## src/rtl/msi_snoop_arbiter.sv

```systemverilog
// Shared-bus MSI coherence arbiter for two cache controllers: serialises snoop, invalidate
// and memory-port traffic with round-robin fairness between core 0 and core 1.
module msi_snoop_arbiter #(
    parameter int unsigned ADDR_W = 13,
    parameter int unsigned DATA_W = 16
) (
    input  logic              clk,
    input  logic              rst_n,
    input  logic              read_miss0,
    input  logic              read_miss1,
    input  logic              write_miss0,
    input  logic              write_miss1,
    input  logic              invalidate0,
    input  logic              invalidate1,
    input  logic [ADDR_W-1:0] BICO0,
    input  logic [ADDR_W-1:0] BICO1,
    input  logic              mem_req0,
    input  logic              mem_req1,
    input  logic              cpu_search_found0,
    input  logic              cpu_search_found1,
    input  logic [DATA_W-1:0] send_other_proc_data0,
    input  logic [DATA_W-1:0] send_other_proc_data1,
    input  logic              u_rdy,
    output logic              grant0,
    output logic              grant1,
    output logic [1:0]        cpu_datasel0,
    output logic [1:0]        cpu_datasel1,
    output logic [DATA_W-1:0] other_proc_data0,
    output logic [DATA_W-1:0] other_proc_data1,
    output logic              cpu_search0,
    output logic              cpu_search1,
    output logic [ADDR_W-1:0] BOCI0,
    output logic [ADDR_W-1:0] BOCI1,
    output logic              invalidate_from_other_cpu0,
    output logic              invalidate_from_other_cpu1
);

    typedef enum logic [2:0] {StIdle, StSnoop, StXfer, StMemFill, StInv, StMemBus} state_e;

    state_e            state_q, state_d;
    logic [1:0]        pend_q;
    logic [1:0]        inv_q;
    logic [ADDR_W-1:0] addr_q [2];
    logic [ADDR_W-1:0] boci_q [2];
    logic [ADDR_W-1:0] boci_d [2];
    logic [DATA_W-1:0] data_q, data_d;
    logic              cur_q, cur_d;
    logic              rr_q, rr_d;

    logic [1:0]        rm, wm, iv, mreq, found;
    logic [1:0]        cap, req, req_inv, clr;
    logic [ADDR_W-1:0] bico [2];
    logic [ADDR_W-1:0] req_addr [2];
    logic [DATA_W-1:0] sdata [2];
    logic              coh_pick, mem_pick;

    logic [1:0]        grant, search, inv_out;
    logic [1:0]        dsel [2];
    logic [DATA_W-1:0] fwd [2];

    assign rm       = {read_miss1, read_miss0};
    assign wm       = {write_miss1, write_miss0};
    assign iv       = {invalidate1, invalidate0};
    assign mreq     = {mem_req1, mem_req0};
    assign found    = {cpu_search_found1, cpu_search_found0};
    assign bico[0]  = BICO0;
    assign bico[1]  = BICO1;
    assign sdata[0] = send_other_proc_data0;
    assign sdata[1] = send_other_proc_data1;

    // A pulse arriving this cycle is visible to arbitration immediately, so an uncontended
    // request leaves IDLE on the same edge that records it.
    always_comb begin
        for (int n = 0; n < 2; n++) begin
            cap[n]      = (rm[n] | wm[n] | iv[n]) & ~pend_q[n];
            req[n]      = pend_q[n] | cap[n];
            req_inv[n]  = cap[n] ? (wm[n] | iv[n]) : inv_q[n];
            req_addr[n] = cap[n] ? bico[n] : addr_q[n];
        end
        coh_pick = (req == 2'b11) ? ~rr_q : req[1];
        mem_pick = (mreq == 2'b11) ? ~rr_q : mreq[1];
    end

    always_comb begin
        state_d = state_q;
        cur_d   = cur_q;
        rr_d    = rr_q;
        data_d  = data_q;
        clr     = 2'b00;
        boci_d  = boci_q;
        unique case (state_q)
            StIdle: begin
                if (|req) begin
                    cur_d                 = coh_pick;
                    rr_d                  = coh_pick;
                    boci_d[~coh_pick]     = req_addr[coh_pick];
                    state_d               = req_inv[coh_pick] ? StInv : StSnoop;
                end else if (|mreq) begin
                    cur_d   = mem_pick;
                    rr_d    = mem_pick;
                    state_d = StMemBus;
                end
            end
            StSnoop: begin
                data_d  = sdata[~cur_q];
                state_d = found[~cur_q] ? StXfer : StMemFill;
            end
            StXfer: begin
                clr[cur_q] = 1'b1;
                state_d    = StIdle;
            end
            StMemFill: begin
                if (u_rdy) begin
                    clr[cur_q] = 1'b1;
                    state_d    = StIdle;
                end
            end
            StInv: begin
                clr[cur_q] = 1'b1;
                state_d    = StIdle;
            end
            StMemBus: begin
                if (!mreq[cur_q]) state_d = StIdle;
            end
            default: state_d = StIdle;
        endcase
    end

    always_comb begin
        grant   = 2'b00;
        search  = 2'b00;
        inv_out = 2'b00;
        dsel[0] = 2'b00;
        dsel[1] = 2'b00;
        fwd[0]  = '0;
        fwd[1]  = '0;
        unique case (state_q)
            StIdle: ;
            StSnoop: search[~cur_q] = 1'b1;
            StXfer: begin
                grant[cur_q] = 1'b1;
                dsel[cur_q]  = 2'b01;
                fwd[cur_q]   = data_q;
            end
            StMemFill: grant[cur_q] = 1'b1;
            StInv: begin
                grant[cur_q]    = 1'b1;
                inv_out[~cur_q] = 1'b1;
            end
            // Grant follows mem_req directly so it drops in the release cycle.
            StMemBus: grant[cur_q] = mreq[cur_q];
            default: ;
        endcase
    end

    always_ff @(posedge clk or negedge rst_n) begin
        if (!rst_n) begin
            state_q <= StIdle;
            pend_q  <= 2'b00;
            inv_q   <= 2'b00;
            cur_q   <= 1'b0;
            rr_q    <= 1'b0;
            data_q  <= '0;
            for (int n = 0; n < 2; n++) begin
                addr_q[n] <= '0;
                boci_q[n] <= '0;
            end
        end else begin
            state_q <= state_d;
            cur_q   <= cur_d;
            rr_q    <= rr_d;
            data_q  <= data_d;
            for (int n = 0; n < 2; n++) begin
                pend_q[n] <= ~clr[n] & req[n];
                inv_q[n]  <= req_inv[n];
                addr_q[n] <= req_addr[n];
                boci_q[n] <= boci_d[n];
            end
        end
    end

    assign grant0                     = grant[0];
    assign grant1                     = grant[1];
    assign cpu_datasel0               = dsel[0];
    assign cpu_datasel1               = dsel[1];
    assign other_proc_data0           = fwd[0];
    assign other_proc_data1           = fwd[1];
    assign cpu_search0                = search[0];
    assign cpu_search1                = search[1];
    assign BOCI0                      = boci_q[0];
    assign BOCI1                      = boci_q[1];
    assign invalidate_from_other_cpu0 = inv_out[0];
    assign invalidate_from_other_cpu1 = inv_out[1];

endmodule

```

## config.mk

```make
export PLATFORM = asap7
export DESIGN_NAME = msi_snoop_arbiter
export DESIGN_NICKNAME = d
export VERILOG_FILES = /design/src/rtl/msi_snoop_arbiter.sv
export SDC_FILE = /design/constraint.sdc
export NUM_CORES = 1
export LEC_CHECK = 0
export BUFFER_PORTS_ARGS = -buffer_cell BUFx2_ASAP7_75t_R
export CAP_MARGIN = 10
export CORE_AREA = 1 1 12.6 12.8
export CORNER = TC
export DETAILED_ROUTE_END_ITERATION = 12
export DIE_AREA = 0 0 13.6 13.8
export PLACE_DENSITY_LB_ADDON = 0.08
export SETUP_SLACK_MARGIN = 2.0
export SYNTH_ARGS = -nofsm -noshare
export SYNTH_HDL_FRONTEND = slang
export SYNTH_SLANG_ARGS = --single-unit
```

## constraint.sdc

```tcl
# times in ps, capacitances in fF
create_clock -name clk -period 770 [get_ports clk]
set_input_delay 77 -clock clk [delete_from_list [all_inputs] [get_ports clk]]
set_output_delay 77 -clock clk [all_outputs]
set_load 2 [all_outputs]
```

==> results of run 1 <==
==> cells by family after synthesis <==
| logic type | count (synthesis) | share of synthesized area (%) |
|---|---|---|
| AND/OR/NAND/NOR | 132 | 20.3 |
| AO/OA/AOI/OAI | 119 | 22.4 |
| buffers and inverters | 83 | 8.19 |
| flip-flops | 76 | 48.9 |
| other | 2 | 0.148 |
==> power groups by stage <==
stage	logic [mW]	registers, mW	clock network (mW)
2_1_floorplan	0.281	0.250	0
3_3_place_gp	0.328	0.259	0
3_5_place_dp	0.331	0.260	0
4_1_cts	0.333	0.256	0.0834
5_1_grt	0.350	0.260	0.0872
6_report	0.330	0.256	0.0817
==> Yosys cell counts (all sizes together) (2+ instances only) <==
cell,number
OA211,22
BUF,25
AND2,20
AND3,5
OR3,4
OA21,32
DFFASRHQN,76
OR2,7
OA31,4
NAND2,44
AO221,4
OA22,2
OR4,3
OAI21,2
NOR2,46
AO21,30
INV,58
NOR3,2
AOI21,20
AO32,2
==> placed cells by master, fill, tap and decap left out, types with 2 or more instances in the layout <==
cell type	n
OAI21x1	2
OA211x2	22
OA22x2	2
AND2x2	20
BUFx3	2
BUFx2	136
AO21x1	28
TIEHIx1	76
AND3x1	5
DFFASRHQNx1	76
TIELOx1	2
AO221x1	3
AO21x2	2
AOI21x1	20
BUFx4	9
OR4x1	3
OR2x2	6
AO32x1	2
OA21x2	32
OA31x2	4
NAND2x1	44
BUFx10	2
NOR2x1	46
BUFx8	2
INVx4	3
INVx1	57
OR3x1	3
==> worst max-delay path, delay by kind of cell (launching register included) <==
family | cells | cell delay (ps)
buffers and inverters | 2 | 52
flip-flops | 1 | 102
AND/OR/NAND/NOR | 2 | 131
==> per-stage QoR <==
stage	instances	power, mW	area, sq um
floorplan	488	0.531	62.3
global placement	687	0.588	72.6
detailed placement	687	0.591	72.6
CTS	702	0.673	74.5
global route	702	0.697	74.5
finish	702	0.667	74.5
==> metal layers <==
metal	global-route usage [%]	share of wire (%)	wire length, um
M2	18.3	37	455
M3	13.7	43	529
M4	4.21	12	145
M5	5.13	7.7	95
M6	0	0	0
M7	0	0	0
==> worst min-delay path by stage <==
stage	from	to	slack (ps)	cells past startpoint
5_1_grt	BICO1[10]	addr_q[10]$_DFF_PN0_	29	2
6_report	BICO0[7]	addr_q[20]$_DFF_PN0_	34	3
3_3_place_gp	addr_q[20]$_DFF_PN0_	addr_q[20]$_DFF_PN0_	58	1
4_1_cts	BICO1[10]	addr_q[10]$_DFF_PN0_	32	2
2_1_floorplan	addr_q[20]$_DFF_PN0_	addr_q[20]$_DFF_PN0_	55	1
3_5_place_dp	addr_q[20]$_DFF_PN0_	addr_q[20]$_DFF_PN0_	58	1
==> area by class of cell <==
type                    count  area (sq um)  area share, %
flip-flops and latches     76          28.8           38.7
inverters                  58          2.58           3.47
tie cells                  78          3.41           4.58
well taps                  86          2.51           3.37
clock buffers              13          1.68           2.25
clock inverters             2         0.175          0.235
repair buffers            138          10.1           13.6
multi-input cells         251          25.2           33.9
==> state kept, by name, indices dropped and copies added, names as in the netlist <==
register  cells
BOCI1        13
BOCI0        13
addr_q       26
state_q       3
inv_q         2
data_q       16
pend_q        2
rr_q          1
==> summary.txt, run 1 <==
Timing
  – Hold Vio Cnt, Final: 0
  – Fin Setup TNS: 0 ps
  – Worst Clk Skew: 3.73 ps
  – Measured slew at the worst slew-check pin: 256 ps
  – Fmax: 2330 MHz
  – Part of the cycle the worst path needs: 55.8%
  – WHS: 33.8 ps
  – Worst slew margin: 20.0%
  – Crit path time final: 430 ps
  – RSZ-0062 raised after global routing: no
  – Slew Limit Fails: 0
  – Final setup vio count: 0
  – Final WS setup: 340 ps

Setup path
  – Critical Path AT: 353 ps
  – CP Capture Point: other_proc_data0[6]
  – Reg2Reg Setup Slack: 436 ps
  – Slowest cell delay on critical path: 107 ps
  – CP max-delay cell: OR4x1
  – R2R depth: 4
  – Critical-path cell list: INVx1 -> OR4x1 -> NOR2x1 -> BUFx2
  – RR Startpoint: rr_q$_DFFE_PN0P_
  – WP data required: 693 ps
  – Crit. Startpoint: rr_q$_DFFE_PN0P_
  – Critical Path Sink Type: output port
  – Critical path type: register to output port
  – CP startpoint kind: register
  – Critical R2R Capture: BOCI0[0]$_DFFE_PN0P_
  – Critical path fanouts, max: 17

Logic synthesis
  – Largest area contributor in the netlist: DFFASRHQNx1
  – Synth area leaders: DFFASRHQNx1 (49%), NOR2x1 (6.8%), NAND2x1 (6.5%), OA21x2 (5.5%), OA211x2 (4.4%)
  – Synth Warn #: 1
  – Cell Area, Synth: 58.9 sq um
  – Most used flip-flop cell after synthesis: DFFASRHQNx1
  – Async set-or-reset flop fraction in the synthesized netlist: 100%
  – Yosys top cell area share: 48.9%
  – Yosys cell types: 33
  – Flop and latch count out of synthesis: 76
  – Gate Count Post-Synth: 412
  – Register area share after synthesis: 48.9%
  – Mean post-synth cell area: 0.143 sq um

Pwr
  – Lkg Pwr: 50.7 nW
  – Internal: 414 uW
  – P_sw: 254 uW
  – Clock power share: 12.2%
  – VDD IR max: 2.96 mV
  – PD cells: 8960 nW/um^2
  – Share of power burned in registers: 38.3%
  – Gate power share: 49.4%
  – Switching share of power: 38.0%

Final layout
  – Area Growth Syn to Fin: 26.3%
  – Antenna diode count: 0
  – Nets@finish: 683
  – Share of cells above drive strength 1: 39.9%
  – Fin util: 55.5%
  – Fillers: 766

Outcome
  – Status: completed

Detailed routing
  – Drt drc: 0
  – ANT nets after route: 0
  – DR WL/cell: 1.75 um
  – Vias: 4282
  – Final wirelength: 1230 um
  – Drt pass-1 iters: 3
  – Number of DRC markers in iteration 0: 76
  – Vias per cell: 6.10

Clock tree
  – Register clock-pin slew on the reported worst setup and hold paths: 24 ps
  – # clock sinks: 76
  – # hold bufs at CTS: 0
  – Cts repair resizes: 0
  – CTS root buf: BUFx4
  – Clk buf depth: 2
  – Setup Buffers After CTS: 0
  – Later-pin clock latency in the skew report: 63 ps
  – H-tree depth: 3
  – CTS tree: built
  – Num CTS Buffers: 9

Worst hold path
  – Worst Hold Class: input port to register

GRT
  – Vias in the first global route: 4187
  – Largest net degree at the start of global routing: 77
  – Total GRT Usage: 8.22%
  – First-pass GRT wire length: 1970 um
  – Grt ovf: 0

Place
  – RePlAce Congestion: 0.556
  – PortBufs: 136
  – Pre-CTS WS: 411 ps
  – DP HPWL: 896 um

Floorplan
  – Chip height: 13.8 um
  – Die W: 13.6 um
  – Die area: 188 sq um
  – IO Count: 139
  – Initial core utilization: 43.9%
  – Core area: 134 sq um
  – Row cnt: 43

Flow run
  – Max_cap viols: 0
Power figures use the tool's default switching activity.
==> run 2, diff against run 1 <==
Clock period 770 ps to 390 ps, I/O delays scaled along.
==> run 2 against run 1 <==
Critical path depth is the same. Flip-flop and latch count is the same. Utilization grew 1.6 points. Sequential share of layout area shrank 1.1 points. Non-clock buffer count grew 30. Sequential power grew 96%. Clock-buffer cell count shrank 2. Setup slack lost 310 ps. Largest cell class unchanged. Global-route usage grew 0.11 points. Combinational power grew 100%. Highest routed layer unchanged. Via count grew 3.8%. Die area is the same.
==> summary.txt, run 2 (synthesis results as in run 1) <==
Final layout
  – Area Growth Syn to Fin: 29.9%
  – Commonest non-fill, non-tap cell in the layout: BUFx2
  – Max reg flops: 26
  – Most frequent cells in the layout: BUFx2 (163), DFFASRHQNx1 (76), TIEHIx1 (76)
  – Fin util: 57.1%
  – Nets@finish: 713
  – Most flop-heavy register: addr_q
  – Antenna diode count: 0
  – Largest regs: addr_q (26), data_q (16)
  – Share of cells above drive strength 1: 43.1%

Timing
  – Part of the cycle the worst path needs: 92.6%
  – WHS: 5.12 ps
  – Worst Clk Skew: 4.01 ps
  – RSZ-0062 raised after global routing: no
  – Fin Setup TNS: 0 ps
  – Measured slew at the worst slew-check pin: 179 ps
  – Final setup vio count: 0
  – Crit path time final: 361 ps
  – Fmax: 2770 MHz
  – Hold Vio Cnt, Final: 0
  – Worst slew margin: 44.1%
  – Slew Limit Fails: 0

Detailed routing
  – ANT nets after route: 0
  – Number of DRC markers in iteration 0: 121
  – Drt pass-1 iters: 4
  – Vias per cell: 6.06
  – DR WL/cell: 1.69 um
  – Final wirelength: 1240 um
  – Vias: 4444
  – Drt drc: 0

Flow run
  – Max_cap viols: 0

Floorplan
  – Die W: 13.6 um
  – IO Count: 139
  – Row cnt: 43
  – Chip height: 13.8 um
  – Initial core utilization: 43.9%
  – Die area: 188 sq um
  – Core area: 134 sq um

Outcome
  – Status: completed

Place
  – DP HPWL: 927 um
  – RePlAce Congestion: 0.568
  – PortBufs: 136

GRT
  – Largest net degree at the start of global routing: 46
  – Total GRT Usage: 8.33%
  – Grt ovf: 0
  – Vias in the first global route: 4305
  – First-pass GRT wire length: 2000 um

Clock tree
  – CTS root buf: BUFx4
  – Num CTS Buffers: 9
  – Setup Buffers After CTS: 0
  – Later-pin clock latency in the skew report: 64 ps
  – CTS tree: built
  – Register clock-pin slew on the reported worst setup and hold paths: 25 ps
  – Clk buf depth: 2
  – H-tree depth: 3
  – # clock sinks: 76

Worst hold path
  – Hold Path Stages: 3
  – Min-Delay Startpoint: invalidate1
  – Hold Path End: inv_q[1]$_DFF_PN0_
  – Worst Hold Class: input port to register

Setup path
  – WP data required: 351 ps
  – Critical path type: register to output port
  – R2R depth: 5
  – Critical Path AT: 322 ps
  – Critical R2R Capture: BOCI1[12]$_DFFE_PN0P_
  – Critical Path Sink Type: output port
  – Reg2Reg Setup Slack: 88 ps
  – Critical path fanouts, max: 17
  – CP startpoint kind: register
  – RR Startpoint: state_q[0]$_DFFE_PN0P_

Pwr
  – Lkg Pwr: 52.8 nW
  – VDD IR max: 6.10 mV
  – PD cells: 17100 nW/um^2
-- run 2: worst max-delay path by stage --
stage	from	to	depth (start not counted)
final	state_q[0]$_DFFE_PN0P_	other_proc_data0[13]	4
after CTS	state_q[0]$_DFFE_PN0P_	cpu_datasel1[0]	4
after detailed placement	state_q[0]$_DFFE_PN0P_	other_proc_data0[13]	4
after global placement	state_q[0]$_DFFE_PN0P_	cpu_datasel1[0]	4
after global routing	state_q[0]$_DFFE_PN0P_	cpu_search0	4
after floorplan	pend_q[1]$_DFF_PN0_	BOCI1[7]$_DFFE_PN0P_	6
-- run 2: per-stage QoR --
| stage | instances | power (mW) | setup WS (ps) | cell area (sq um) |
|---|---|---|---|---|
| floorplan | 488 | 1.05 | 115 | 62.3 |
| global placement | 691 | 1.17 | 81.5 | 73.0 |
| detailed placement | 691 | 1.17 | 75.9 | 73.0 |
| CTS | 733 | 1.32 | 2.57 | 76.5 |
| global route | 733 | 1.37 | 17.3 | 76.6 |
| finish | 733 | 1.31 | 28.9 | 76.6 |
-- run 2: layer usage --
layer  GRT usage, %  routed length, um
M4             3.88                140
M3             14.7                555
M6                0                  0
M5             5.40                101
M2             17.7                443
M7                0                  0
-- run 2: area by class of cell --
class                      instances  area [sq um]
clock inverter                     5         0.423
tie                               78          3.41
multi-input combinational        251          25.2
clock buffer                      11          1.20
sequential                        76          28.8
inverter                          58          2.58
timing repair buffer             168          12.4
tap                               86          2.51
fill                             788          57.6
-- run 2: what timing repair did --
action | in CTS | in global routing
hold buffers | 26 | 0
hold endpoints to repair | 56 | 0
setup endpoints to repair | 0 | 34
resized for setup | 0 | 2
-- run 2: power breakdown --
group / internal [mW] / total, mW / switching (mW)
registers: 0.411 / 0.503 / 0.0913
clock network: 0.0610 / 0.145 / 0.0843
logic: 0.330 / 0.665 / 0.334
total: 0.802 / 1.31 / 0.510
-- run 2: worst max-delay path: stages (launching register included) --
cell and delay [ps]:
DFFASRHQNx1 96, INVx4 21, OR4x2 87, NOR2x1 22, BUFx2 26
==> run 3, diff against run 2 <==
Settings changed: BUFFER_PORTS_ARGS -buffer_cell BUFx2_ASAP7_75t_R to default, DONT_BUFFER_PORTS from default to 1.
==> run 3 against run 2 <==
Setup slack better by 4.3 ps. Global-route usage down 0.21 points. Critical path type unchanged. Register-to-register slack worse by 7 ps. Cell count down 9.7%. Clock power up 10%. First-iteration DRC count down 23%. Sequential power about the same. Via count down 4.7%.
==> summary.txt, run 3 (synthesis results as in run 1) <==
Pwr
  – VDD IR max: 5.97 mV
  – Lkg Pwr: 47.1 nW
  – PD cells: 18400 nW/um^2

Final layout
  – Commonest non-fill, non-tap cell in the layout: BUFx2
  – Final Cell Area: 71.6 sq um
  – Antenna diode count: 0
  – Max reg flops: 26
  – Most frequent cells in the layout: BUFx2 (92), DFFASRHQNx1 (76), TIEHIx1 (76)
  – Area Growth Syn to Fin: 21.5%
  – Nets@finish: 642
  – Most flop-heavy register: addr_q
  – Fillers: 764
  – Share of cells above drive strength 1: 36.1%
  – Largest regs: addr_q (26), data_q (16)

Timing
  – Crit path time final: 357 ps
  – Final setup vio count: 0
  – Part of the cycle the worst path needs: 91.5%
  – Hold Vio Cnt, Final: 0
  – RSZ-0062 raised after global routing: no
  – Worst Clk Skew: 3.70 ps
  – Fmax: 2800 MHz
  – Slew Limit Fails: 0
  – Worst slew margin: 45.5%
  – Measured slew at the worst slew-check pin: 174 ps
  – Fin Setup TNS: 0 ps

Setup path
  – Critical R2R Capture: data_q[8]$_DFFE_PN0P_
  – Crit. Startpoint: rr_q$_DFFE_PN0P_
  – R2R depth: 6
  – WP data required: 351 ps
  – Critical path fanouts, max: 17
  – RR Startpoint: rr_q$_DFFE_PN0P_
  – Reg2Reg Setup Slack: 81 ps
  – Critical Path Sink Type: output port
  – Critical path type: register to output port
  – CP startpoint kind: register
  – Critical Path AT: 318 ps
  – CP Capture Point: cpu_datasel0[0]

Clock tree
  – # clock sinks: 76
  – Clk buf depth: 2
  – CTS root buf: BUFx4
  – Num CTS Buffers: 9
  – Register clock-pin slew on the reported worst setup and hold paths: 24 ps
  – Later-pin clock latency in the skew report: 63 ps
  – H-tree depth: 3
  – CTS tree: built

GRT
  – Total GRT Usage: 8.12%
  – First-pass GRT wire length: 1950 um
  – Largest net degree at the start of global routing: 77
  – Grt ovf: 0
  – Vias in the first global route: 4109

Floorplan
  – Chip height: 13.8 um
  – Die area: 188 sq um
  – Core area: 134 sq um
  – Row cnt: 43
  – IO Count: 139
  – Die W: 13.6 um
  – Initial core utilization: 43.9%

Place
  – Dpl cell area: 62.9 sq um
  – DP HPWL: 838 um
  – RePlAce Congestion: 0.554
  – PortBufs: 0

Detailed routing
  – Number of DRC markers in iteration 0: 93
  – Vias: 4234
  – Drt drc: 0
  – Vias per cell: 6.40
  – DR WL/cell: 1.83 um
  – Drt pass-1 iters: 3
  – ANT nets after route: 0
  – Final wirelength: 1210 um

Worst hold path
  – Worst Hold Class: input port to register

Flow run
  – Max_cap viols: 0

Outcome
  – Status: completed
[run 3: worst min-delay path by stage]
stage               cells past startpoint        start  slack, ps               endpoint
finish                                  3  invalidate0          3    pend_q[0]$_DFF_PN0_
global placement                        0        rst_n         20  BOCI1[10]$_DFFE_PN0P_
global route                            3   read_miss0          1     inv_q[0]$_DFF_PN0_
floorplan                               0        rst_n         18   BOCI0[0]$_DFFE_PN0P_
CTS                                     2  invalidate0          1     inv_q[0]$_DFF_PN0_
detailed placement                      0        rst_n         19  BOCI1[10]$_DFFE_PN0P_
[run 3: what timing repair did]
item                                    CTS  global route
hold buffers                             90             3
pin swaps                                 0             0
hold endpoints to repair                137             6
setup buffers                             0             0
endpoints found under the setup margin    1             9
[run 3: critical path, stage by stage, from the launching register on]
cell and delay [ps]:
DFFASRHQNx1 102, INVx1 25, OR4x2 84, INVx1 35
[run 3: through the flow]
step           util [%]  hold slack (ps)  cells  setup WS [ps]  total power, mW
2_1_floorplan         -             17.8    488            115             1.05
3_3_place_gp       46.9             19.6    553           80.1             1.08
3_5_place_dp       46.9             19.4    553           76.5             1.09
4_1_cts            53.2            0.964    659           7.16             1.32
5_1_grt            53.4             1.22    662           16.0             1.38
6_report           53.4             3.31    662           33.1             1.32
[run 3: final cells by class]
type,instances,area [sq um],share of cell area [%]
Multi-Input combinational cell,251,25.2,35.2
Clock buffer,12,1.50,2.10
Clock inverter,4,0.350,0.489
Sequential cell,76,28.8,40.2
Tap cell,86,2.51,3.50
Timing Repair Buffer,97,7.23,10.1
Inverter,58,2.58,3.60
Tie cell,78,3.41,4.76
[run 3: report_power, final]
group | total [mW] | switching (mW) | internal (mW)
clock | 0.160 | 0.0837 | 0.0762
sequential | 0.505 | 0.0936 | 0.412
combinational | 0.652 | 0.328 | 0.323
total | 1.32 | 0.506 | 0.811
[run 3: routing by layer]
layer / global-route usage [%] / routed length, um / up-vias / share of wire (%)
M7: 0 / 0 / - / 0
M6: 0 / 0 / 0 / 0
M5: 4.70 / 88 / 0 / 7.3
M4: 3.39 / 134 / 87 / 11
M3: 14.5 / 537 / 287 / 44
M2: 17.9 / 453 / 2288 / 37
M1: - / - / 1572 / -
